### config.mk
export PLATFORM = ihp-sg13g2
export DESIGN_NAME = alu_seq
export DESIGN_NICKNAME = d
export VERILOG_FILES = /design/src/rtl/alu_seq.sv
export SDC_FILE = /design/constraint.sdc
export NUM_CORES = 1
export LEC_CHECK = 0
export BUFFER_PORTS_ARGS = -buffer_cell sg13g2_buf_2
export CAP_MARGIN = 20
export CORE_ASPECT_RATIO = 0.9
export CORE_UTILIZATION = 50
export CTS_CLUSTER_SIZE = 5
export DETAILED_ROUTE_END_ITERATION = 8
export PLACE_DENSITY = 0.73
export SLEW_MARGIN = 15
export SYNTH_ARGS = -nofsm -noshare
export SYNTH_HDL_FRONTEND = slang
export SYNTH_SLANG_ARGS = --single-unit
### constraint.sdc
create_clock -name clk -period 2 [get_ports clk]
set_input_delay 0.2 -clock clk [delete_from_list [all_inputs] [get_ports clk]]
set_output_delay 0.2 -clock clk [all_outputs]
set_load 0.02 [all_outputs]
### src/rtl/alu_seq.sv
// Sequential ALU: single-cycle ops via IDLE->DONE, optional WIDTH-cycle shift-and-add MUL.
// Define ALU_SEQ_MUL_EN to build the multiplier; otherwise opcode 11 reports illegal.
module alu_seq #(
  parameter int WIDTH = 8
) (
  input  logic             clk,
  input  logic             rst,
  input  logic             in_valid,
  output logic             in_ready,
  input  logic [WIDTH-1:0] a,
  input  logic [WIDTH-1:0] b,
  input  logic [3:0]       opcode,
  output logic             out_valid,
  input  logic             out_ready,
  output logic [WIDTH-1:0] result,
  output logic [3:0]       flags,
  output logic             illegal
);

`ifdef ALU_SEQ_MUL_EN
  typedef enum logic [1:0] {IDLE, MUL, DONE} state_t;
`else
  typedef enum logic {IDLE, DONE} state_t;
`endif

  typedef enum logic [3:0] {
    OP_ADD  = 4'd0,
    OP_SUB  = 4'd1,
    OP_AND  = 4'd2,
    OP_OR   = 4'd3,
    OP_XOR  = 4'd4,
    OP_NOT  = 4'd5,
    OP_SHL1 = 4'd6,
    OP_SHR1 = 4'd7,
    OP_SHLB = 4'd8,
    OP_SHRB = 4'd9,
    OP_ASRB = 4'd10,
    OP_MUL  = 4'd11
  } op_t;

  state_t state, state_nxt;
  logic   accept;

  logic [WIDTH-1:0] alu_res;
  logic             alu_c, alu_v, alu_ill;
  logic [3:0]       alu_flags;
  logic [WIDTH:0]   sum;
  logic [WIDTH:0]   shl_t, shr_t;
  logic signed [WIDTH:0] asr_t;

`ifdef ALU_SEQ_MUL_EN
  localparam int CW = $clog2(WIDTH);
  logic [2*WIDTH-1:0] mcand, acc, acc_nxt;
  logic [WIDTH-1:0]   mplier;
  logic [CW-1:0]      cnt;
  logic               mul_last;

  assign acc_nxt  = acc + (mplier[0] ? mcand : '0);
  assign mul_last = (cnt == CW'(WIDTH - 1));
`endif

  assign accept = in_valid & in_ready;

  // Shifts use a one-bit extension so the last bit shifted out lands in a fixed position.
  always_comb begin
    alu_res = '0;
    alu_c   = 1'b0;
    alu_v   = 1'b0;
    alu_ill = 1'b0;
    sum     = '0;
    shl_t   = '0;
    shr_t   = '0;
    asr_t   = '0;
    case (opcode)
      OP_ADD: begin
        sum     = {1'b0, a} + {1'b0, b};
        alu_res = sum[WIDTH-1:0];
        alu_c   = sum[WIDTH];
        alu_v   = (a[WIDTH-1] == b[WIDTH-1]) && (alu_res[WIDTH-1] != a[WIDTH-1]);
      end
      OP_SUB: begin
        sum     = {1'b0, a} - {1'b0, b};
        alu_res = sum[WIDTH-1:0];
        alu_c   = sum[WIDTH];
        alu_v   = (a[WIDTH-1] != b[WIDTH-1]) && (alu_res[WIDTH-1] != a[WIDTH-1]);
      end
      OP_AND:  alu_res = a & b;
      OP_OR:   alu_res = a | b;
      OP_XOR:  alu_res = a ^ b;
      OP_NOT:  alu_res = ~a;
      OP_SHL1: begin
        alu_res = {a[WIDTH-2:0], 1'b0};
        alu_c   = a[WIDTH-1];
      end
      OP_SHR1: begin
        alu_res = {1'b0, a[WIDTH-1:1]};
        alu_c   = a[0];
      end
      OP_SHLB: begin
        shl_t   = {1'b0, a} << b;
        alu_res = shl_t[WIDTH-1:0];
        alu_c   = shl_t[WIDTH];
      end
      OP_SHRB: begin
        shr_t   = {a, 1'b0} >> b;
        alu_res = shr_t[WIDTH:1];
        alu_c   = shr_t[0];
      end
      OP_ASRB: begin
        asr_t   = $signed({a, 1'b0}) >>> b;
        alu_res = asr_t[WIDTH:1];
        alu_c   = asr_t[0];
      end
`ifdef ALU_SEQ_MUL_EN
      OP_MUL:  alu_ill = 1'b0;
`endif
      default: alu_ill = 1'b1;
    endcase
    alu_flags = alu_ill ? 4'b0000 : {(alu_res == '0), alu_res[WIDTH-1], alu_c, alu_v};
  end

  always_ff @(posedge clk or posedge rst) begin
    if (rst) state <= IDLE;
    else     state <= state_nxt;
  end

  always_comb begin
    state_nxt = state;
    case (state)
      IDLE: begin
        if (accept) begin
`ifdef ALU_SEQ_MUL_EN
          if (opcode == OP_MUL) state_nxt = MUL;
          else                  state_nxt = DONE;
`else
          state_nxt = DONE;
`endif
        end
      end
`ifdef ALU_SEQ_MUL_EN
      MUL:     if (mul_last) state_nxt = DONE;
`endif
      DONE:    if (out_ready) state_nxt = IDLE;
      default: state_nxt = IDLE;
    endcase
  end

  always_comb begin
    in_ready  = (state == IDLE);
    out_valid = (state == DONE);
  end

  always_ff @(posedge clk or posedge rst) begin
    if (rst) begin
      result  <= '0;
      flags   <= '0;
      illegal <= 1'b0;
`ifdef ALU_SEQ_MUL_EN
      mcand   <= '0;
      mplier  <= '0;
      acc     <= '0;
      cnt     <= '0;
`endif
    end else begin
      case (state)
        IDLE: begin
          if (accept) begin
`ifdef ALU_SEQ_MUL_EN
            if (opcode == OP_MUL) begin
              mcand  <= {{WIDTH{1'b0}}, a};
              mplier <= b;
              acc    <= '0;
              cnt    <= '0;
            end else begin
              result  <= alu_res;
              flags   <= alu_flags;
              illegal <= alu_ill;
            end
`else
            result  <= alu_ill ? '0 : alu_res;
            flags   <= alu_flags;
            illegal <= alu_ill;
`endif
          end
        end
`ifdef ALU_SEQ_MUL_EN
        MUL: begin
          acc    <= acc_nxt;
          mcand  <= mcand << 1;
          mplier <= mplier >> 1;
          cnt    <= cnt + CW'(1);
          if (mul_last) begin
            result  <= acc_nxt[WIDTH-1:0];
            flags   <= {(acc_nxt[WIDTH-1:0] == '0), acc_nxt[WIDTH-1],
                        (|acc_nxt[2*WIDTH-1:WIDTH]), 1'b0};
            illegal <= 1'b0;
          end
        end
`endif
        default: ;
      endcase
    end
  end

endmodule

==> results of run 1 <==
-- power breakdown --
group	internal, mW	switching, mW
registers	0.416	0.0149
clock network	0.0567	0.0513
logic	0.195	0.281
total	0.668	0.347
-- Yosys cell counts, drive strengths merged (5+ instances only) --
cell type	instances	share of area (%)
buf	50	9.3
o21ai	50	8.8
nand2	45	6.3
nor2	34	4.9
mux2	32	11
a21oi	28	5.0
nor2b	22	4.0
a221oi	20	5.6
nand2b	18	3.2
nand3	18	3.2
nor3	18	3.7
a22oi	17	3.6
inv	15	1.7
dfrbpq	13	12
and2	12	2.1
a21o	11	2.7
nor4	10	2.1
xnor2	6	1.7
and3	5	1.2
or2	5	0.88
-- sequential cells by signal, summed over array words and instances (netlist names) --
| register | flops |
|---|---|
| result | 7 |
| flags | 4 |
| illegal | 1 |
| out_valid | 1 |
-- stage by stage --
step / power [mW] / cell area [µm²]
final: 1.016 / 5479
after global routing: 1.075 / 5479
after CTS: 1.014 / 5479
after detailed placement: 0.9062 / 5431
after global placement: 0.8975 / 5431
after floorplan: 0.7752 / 5144
-- final timing paths --
| check | start | end | slack (ps) | cells past startpoint |
|---|---|---|---|---|
| setup / recovery | b[0] | flags[3] | 290 | 12 |
| hold / removal | out_ready | out_valid | 170 | 2 |
| setup reg to reg | out_valid | result[5] | 870 | 7 |
| hold reg to reg | result[6] | result[6] | 280 | 2 |
| max in group asynchronous | rst | flags[1] | 1360 | 3 |
| min in group asynchronous | rst | flags[2] | 350 | 2 |
-- cells by family after synthesis --
| kind of cell | count (synthesis) |
|---|---|
| xor+xnor | 9 |
| mux | 36 |
| buf+inv | 65 |
| compound gates | 126 |
| simple gates | 197 |
| flops | 13 |
-- cell type report --
cell class / instances / area (µm²)
Clock buffer: 3 / 43.55
Clock inverter: 1 / 5.443
Fill cell: 624 / 4590
Inverter: 15 / 87.09
Multi-Input combinational cell: 368 / 3941
Sequential cell: 13 / 636.9
Timing Repair Buffer: 95 / 765.7
-- worst register-to-register path: stages (launching register included) --
cell	delay (ps)
dfrbpq_1	190
inv_1	60
nand2_1	60
buf_1	170
buf_1	190
buf_1	190
nand2_1	90
o21ai_1	50
-- routing by layer --
metal | GRT usage [%] | vias up | part of all wire [%]
Metal2 | 22.23 | 1601 | 47
Metal4 | 0.4874 | 7 | 6.9
Metal3 | 15.13 | 175 | 46
Metal1 | - | 1708 | -
Metal5 | 0 | - | 0.25
==> impl_metrics.toml, run 1 <==
[clock_network]
root_buffer = "buf_4"
cts_tree = "built"
cts_buffers = 3
cts_setup_buffers = 0
cts_resized = 0
cts.clk_slew.worst_paths_ps = 50
insertion_delay_ps = 170
clockBufferDepth = 2
cts-htree-levels = 1
ctsHoldBuffers = 0
clock_sinks = 13

[timing]
worst_pin_slew_ps = 383.2
grt_setup_unrepaired = "false"
period_share_pct = 85.46
finalCriticalPeriod_ps = 1709
holdWs_ps = 167.8
drv_fanout = 0
finalSetupTns_ps = 0
skew_ps = 3.494
hold_violations = 0
max_freq_mhz = 585.1
slew_headroom_pct = 84.72
slew_viol_final = 0
setup_violations = 0
setup_ws_ps = 290.9

[floorplan]
rows = 25
die_h_um = 131.2
core_um2 = 10070
tap_cells = 0
dieArea_um2 = 18620
die_w_um = 141.9
initial_utilization_pct = 51.08
io_pins = 39

[global_route]
grt_pass1_vias = 3334
grt_pass1_wl_mm = 20.61
grt_max_degree = 9
antenna_found_initial = 0
track_usage_pct = 9.278
grt_remaining_overflow = 0

[flow_run]
maxCapViolations = 0

[yosys]
ys_warn_count = 1
synth_cell_types = 34
synth-simple-area-share_pct = 34.01
synth_flop_cell = "dfrbpq_1"
syn-num-nets = 470
synth_compound_gate_area_share_pct = 25.81
synthMuxAreaShare_pct = 14.25
netlist_area_um2 = 5144
synth_comb_area_leader = "simple AND/OR/NAND/NOR gates"
syn_avg_cell_area_um2 = 11.53
synth_seq_cells = 13
synth_xor_area_share_pct = 2.540
syn_inst = 446
ys_seq_area_share_pct = 12.38

[setup_path]
crit_buf_inv = 3
max_stage_delay_ps = 220
start_kind = "primary input"
worstPathMaxFanout = 8
endpoint_kind = "flop"
cpMostUsedCell = "mux2_1"
cp_cell_sequence = "buf_2 > buf_2 > buf_1 > mux2_1 > mux2_1 > mux2_1 > o21ai_1 > a21o_1 > nand3b_1 > nor2_1 > nand4_1 > o21ai_1"
cp.arrival_ps = 1760
critPathTopFamily = "multiplexers"
required_ps = 2050
slowest_stage = "mux2_1"
path_class = "primary input to flop"

[final_layout]
layout_common_cells = "buf_1, o21ai_1, nand2_1, buf_2, nor2_1"
syn2layout_area_growth_pct = 6.526
layout_commonest_cell = "buf_1"
antenna_cells = 0
final_cells = 495
utilization_pct = 54.41
drive_gt1_share_pct = 10.71
nNetsFinal = 520

[placed_design]
numPortBuffers = 38
dp.cells = 491
place_congestion = 0.5720
dp_hpwl_mm = 10.78
pre_cts_slack_ps = 159.8

[routing]
wl_metal4_um = 907
antenna_left = 0
vias = 3491
dr.pass1.iters = 4
routedWlPerCell_um = 26.39
vias_per_cell = 7.053
drc = 0
wl_metal2_mm = 6.076
finalWirelength_mm = 13.06
metal3_wirelength_mm = 6.044
drt-initial-drc-count = 329

[min_path]
hold_class = "primary input to flop"

[power]
p_per_area_nw_per_um2 = 185.4
p_leak_nw = 305.8
ir_drop_mv = 3.018

[status]
run_status = "finished clean"
(Power assumes the default switching activity.)
==> run 2, diff against run 1 <==
--- a/config.mk
+++ b/config.mk
@@ -12,6 +12,7 @@
 export CTS_CLUSTER_SIZE = 5
 export DETAILED_ROUTE_END_ITERATION = 8
 export PLACE_DENSITY = 0.73
+export SKIP_LAST_GASP = 1
 export SLEW_MARGIN = 15
 export SYNTH_ARGS = -nofsm -noshare
 export SYNTH_HDL_FRONTEND = slang
==> constraint.sdc (replaced) <==
create_clock -name clk -period 2 [get_ports clk]
set_input_delay 0.1 -clock clk [delete_from_list [all_inputs] [get_ports clk]]
set_output_delay 0.1 -clock clk [all_outputs]
set_load 0.02 [all_outputs]
==> run 2 against run 1 <==
  * Power down 0.27%
  * Core utilization fell by 0.41 points
  * Sequential cell count did not move
  * Maximum frequency is 3.9% higher
  * Sequential share of layout area increased by 0.089 points
  * First-iteration DRC count rose by 20%
  * Combinational power hardly changed
  * Hold slack worse by 92 ps
  * Cell count shrank 1.2%
  * Worst setup slack better by 65 ps
  * Clock skew fell by 2.9 ps
  * Largest cell class unchanged
  * Largest power group unchanged
==> impl_metrics.toml, run 2 (same netlist as run 1, synthesis figures left out) <==
[timing]
setup_violations = 0
skew_ps = 0.6287
slew_headroom_pct = 80.74
drv_fanout = 0
hold_violations = 0
worst_pin_slew_ps = 482.9
holdWs_ps = 76.29
grt_setup_unrepaired = "false"
slew_viol_final = 0
finalSetupTns_ps = 0
max_freq_mhz = 608.2
period_share_pct = 82.21
finalCriticalPeriod_ps = 1644

[power]
p_per_area_nw_per_um2 = 186.3
power.total_mw = 1.013
p_leak_nw = 300.5
switching_share_pct = 34.13
clockPowerShare_pct = 10.4
power_frac_seq_pct = 42.6
pwr-share-comb_pct = 46.9
switching_power_mw = 0.3457
p_int_mw = 0.6669
ir_drop_mv = 3.709

[floorplan]
die_w_um = 141.9
dieArea_um2 = 18620
die_h_um = 131.2
io_pins = 39
core_um2 = 10070
rows = 25
tap_cells = 0
initial_utilization_pct = 51.08

[clock_network]
clock_sinks = 13
cts.clk_slew.worst_paths_ps = 40
clockBufferDepth = 2
cts_tree = "built"
insertion_delay_ps = 170
root_buffer = "buf_4"
cts_buffers = 3
cts-htree-levels = 1
cts_resized = 0
ctsHoldBuffers = 0
cts_setup_buffers = 0

[routing]
routedWlPerCell_um = 26.76
wl_metal4_um = 935
drt-initial-drc-count = 394
wl_metal2_mm = 5.937
vias = 3438
dr.pass1.iters = 4
finalWirelength_mm = 13.09
antenna_left = 0
vias_per_cell = 7.031
drc = 0
metal3_wirelength_mm = 6.204

[setup_path]
endpoint_kind = "flop"
required_ps = 2040
worstPathMaxFanout = 8
start_kind = "primary input"
path_class = "primary input to flop"
cp.arrival_ps = 1680

[global_route]
grt_max_degree = 9
grt_remaining_overflow = 0
grt_pass1_wl_mm = 20.75
grt_pass1_vias = 3267
antenna_found_initial = 0
track_usage_pct = 9.370

[final_layout]
top_regs = "result (7), flags (4)"
antenna_cells = 0
drive_gt1_share_pct = 11.04
largest_reg_flops = 7
syn2layout_area_growth_pct = 5.714
layout_commonest_cell = "o21ai_1"
fillers = 662
nNetsFinal = 514
layout_common_cells = "o21ai_1, buf_1, nand2_1, buf_2, nor2_1"
largest-register = "result"

[placed_design]
numPortBuffers = 38
dp_hpwl_mm = 10.85
place_congestion = 0.5129

[min_path]
hold_class = "primary input to flop"

[flow_run]
maxCapViolations = 0

[status]
run_status = "finished clean"
==> run 2: final cells by class <==
| cell class | instances | area [µm²] | area share, % |
|---|---|---|---|
| Clock buffer | 3 | 43.55 | 0.8008 |
| Sequential cell | 13 | 636.9 | 11.71 |
| Timing Repair Buffer | 89 | 723.9 | 13.31 |
| Inverter | 15 | 87.09 | 1.602 |
| Multi-Input combinational cell | 368 | 3941 | 72.47 |
| Clock inverter | 1 | 5.443 | 0.1001 |
==> run 2: metrics by stage <==
stage               setup slack, ps  util [%]  cells  instance area, µm²
finish                        355.7     54.00    489                5438
global route                  165.1     54.00    489                5438
CTS                           360.5     54.00    489                5438
detailed placement            191.9     53.51    485                5389
global placement              256.8     53.51    485                5389
floorplan                     563.7         -    446                5144
==> run 2: critical path, stage by stage <==
cell	delay, ps
buf_2	80
buf_2	120
buf_1	190
mux2_1	230
mux2_1	130
mux2_1	120
o21ai_1	90
a21o_1	130
nand3b_1	130
nor2_1	100
nand4_1	130
o21ai_1	120
==> run 2: worst paths after layout <==
path	from	end	slack [ps]	depth (start not counted)
max in group asynchronous	rst	result[1]	1480	3
max	b[0]	flags[3]	360	12
min reg2reg	flags[0]	flags[0]	290	2
max reg2reg	out_valid	flags[3]	720	8
min	out_ready	out_valid	80	2
min in group asynchronous	rst	result[5]	240	2
==> run 2: metal layers <==
metal / track usage [%] / vias up / share of wire (%)
Metal4: 0 / 4 / 7.1
Metal5: 0 / - / 0.076
Metal1: - / 1695 / -
Metal2: 22.33 / 1572 / 45
Metal3: 15.76 / 167 / 47
==> run 2: power groups by stage <==
stage | Sequential, mW | Clock (mW) | Combinational [mW]
6_report | 0.432 | 0.106 | 0.476
5_1_grt | 0.437 | 0.121 | 0.518
4_1_cts | 0.433 | 0.109 | 0.471
3_5_place_dp | 0.437 | 0 | 0.469
3_3_place_gp | 0.436 | 0 | 0.461
2_1_floorplan | 0.463 | 0 | 0.312
==> run 3, diff against run 2 <==
==> constraint.sdc (replaced) <==
create_clock -name clk -period 1.7 [get_ports clk]
set_input_delay 0.085 -clock clk [delete_from_list [all_inputs] [get_ports clk]]
set_output_delay 0.085 -clock clk [all_outputs]
set_load 0.02 [all_outputs]
==> run 3 against run 2 <==
  * Power rose by 21%
  * Sequential power is 18% higher
  * Via count increased by 5.0%
  * Design area up 4.8%
  * Highest routed layer is now Metal4
  * Non-clock buffer count increased by 29
  * First-iteration DRC count is 0.76% higher
  * Hold slack got worse by 18 ps
  * Cell count is 5.9% higher
  * Critical path type unchanged
  * Combinational power up 24%
  * Critical path depth shrank 2
==> impl_metrics.toml, run 3 (same netlist as run 1, synthesis figures left out) <==
[timing]
holdWs_ps = 58.14
skew_ps = 0.5713
max_freq_mhz = 638.7
hold_violations = 0
slew_viol_final = 0
grt_setup_unrepaired = "false"
finalCriticalPeriod_ps = 1566
period_share_pct = 92.10
slew_headroom_pct = 84.62
setup_violations = 0
drv_fanout = 0
worst_pin_slew_ps = 385.6

[min_path]
hold_class = "primary input to flop"

[floorplan]
dieArea_um2 = 18620
die_h_um = 131.2
die_w_um = 141.9
core_um2 = 10070
rows = 25
io_pins = 39
initial_utilization_pct = 51.08
tap_cells = 0

[global_route]
track_usage_pct = 9.678
grt_remaining_overflow = 0
grt_pass1_wl_mm = 21.23
antenna_found_initial = 0
grt_max_degree = 9
grt_pass1_vias = 3375

[setup_path]
worstPathMaxFanout = 8
endpoint_kind = "flop"
crit_buf_inv = 1
cpMostUsedCell = "o21ai_1"
start_kind = "primary input"
required_ps = 1750
max_stage_delay_ps = 360
cp_cell_sequence = "buf_2 > a21o_1 > a221oi_1 > o21ai_1 > a221oi_1 > o21ai_1 > a21oi_2 > mux2_1 > a22oi_1 > o21ai_1"
path_class = "primary input to flop"
slowest_stage = "a221oi_1"
critPathTopFamily = "compound AO/OA/AOI/OAI gates"
cp.arrival_ps = 1620

[power]
p_leak_nw = 294.1
clockPowerShare_pct = 10.4
ir_drop_mv = 2.925
p_int_mw = 0.8004
switching_power_mw = 0.4239
power_frac_seq_pct = 41.6
pwr-share-comb_pct = 48.1
p_per_area_nw_per_um2 = 214.9
switching_share_pct = 34.62

[clock_network]
clock_sinks = 13
cts-htree-levels = 1
ctsHoldBuffers = 0
cts_setup_buffers = 0
cts_tree = "built"
insertion_delay_ps = 170
clockBufferDepth = 2
cts_resized = 0
cts.clk_slew.worst_paths_ps = 40
cts_buffers = 3
root_buffer = "buf_4"

[final_layout]
layout_commonest_cell = "buf_1"
drive_gt1_share_pct = 12.16
fillers = 620
layout_common_cells = "buf_1, o21ai_1, buf_2, nand2_1, nor2_1"
final_cells = 518
largest_reg_flops = 7
top_regs = "result (7), flags (4)"
largest-register = "result"
syn2layout_area_growth_pct = 10.79
nNetsFinal = 543
antenna_cells = 0

[routing]
drt-initial-drc-count = 397
drc = 0
vias = 3611
finalWirelength_mm = 13.83
vias_per_cell = 6.971
routedWlPerCell_um = 26.69
dr.pass1.iters = 4
antenna_left = 0

[placed_design]
place_congestion = 0.5243
dp.cells = 514
numPortBuffers = 38
dp_hpwl_mm = 11.54

[status]
run_status = "finished clean"

[flow_run]
maxCapViolations = 0
## run 3: cell types whose count changed in the layout (fill, tap and decap cells not counted), sizes merged
cell  change
buf      +29
## run 3: path summary, 6_finish.rpt
kind / start / endpoint / slack, ps / cells past startpoint
worst max-delay path: b[0] / flags[0] / 130 / 10
worst min-delay path: out_ready / out_valid / 60 / 2
worst max register to register: out_valid / flags[3] / 550 / 8
worst min register to register: result[5] / result[5] / 290 / 2
max in group asynchronous: rst / result[1] / 1200 / 3
min in group asynchronous: rst / result[4] / 250 / 2
## run 3: power groups by stage
stage | registers (mW) | clock network [mW] | logic, mW
5_1_grt | 0.514 | 0.142 | 0.633
3_3_place_gp | 0.512 | 0 | 0.564
4_1_cts | 0.510 | 0.130 | 0.579
3_5_place_dp | 0.515 | 0 | 0.578
2_1_floorplan | 0.545 | 0 | 0.367
6_report | 0.509 | 0.127 | 0.588
## run 3: cell type report
type	count	area (µm²)	share of cell area [%]
clock buffers	3	43.55	0.7641
clock inverters	1	5.443	0.09551
inverters	15	87.09	1.528
multi-input cells	368	3941	69.15
flip-flops and latches	13	636.9	11.17
repair buffers	118	985.2	17.29
## run 3: metal layers
layer   vias up  track usage, %  routed length (µm)
Metal5        -               0                   0
Metal4        0               0                1043
Metal3      190           15.92                6415
Metal2     1671           23.52                6366
Metal1     1750               -                   -
## run 3: worst reg2reg max path, stage by stage (launching register included)
cell	delay [ps]
dfrbpq_1	180
inv_1	70
nand2_1	120
nand2b_1	110
a221oi_1	130
nand3_1	120
nor2_1	70
nand4_1	130
o21ai_1	110
## run 3: metrics by stage
step                utilization, %  power, mW  setup TNS, ps  worst slack, ps  instance area (µm²)
floorplan                        -     0.9120              0            278.7                 5144
global placement             56.04      1.076              0            55.90                 5643
detailed placement           56.11      1.093         -10.77           -10.77                 5650
CTS                          56.59      1.220              0            164.0                 5699
global route                 56.59      1.290              0            27.09                 5699
finish                       56.59      1.225              0            134.3                 5699
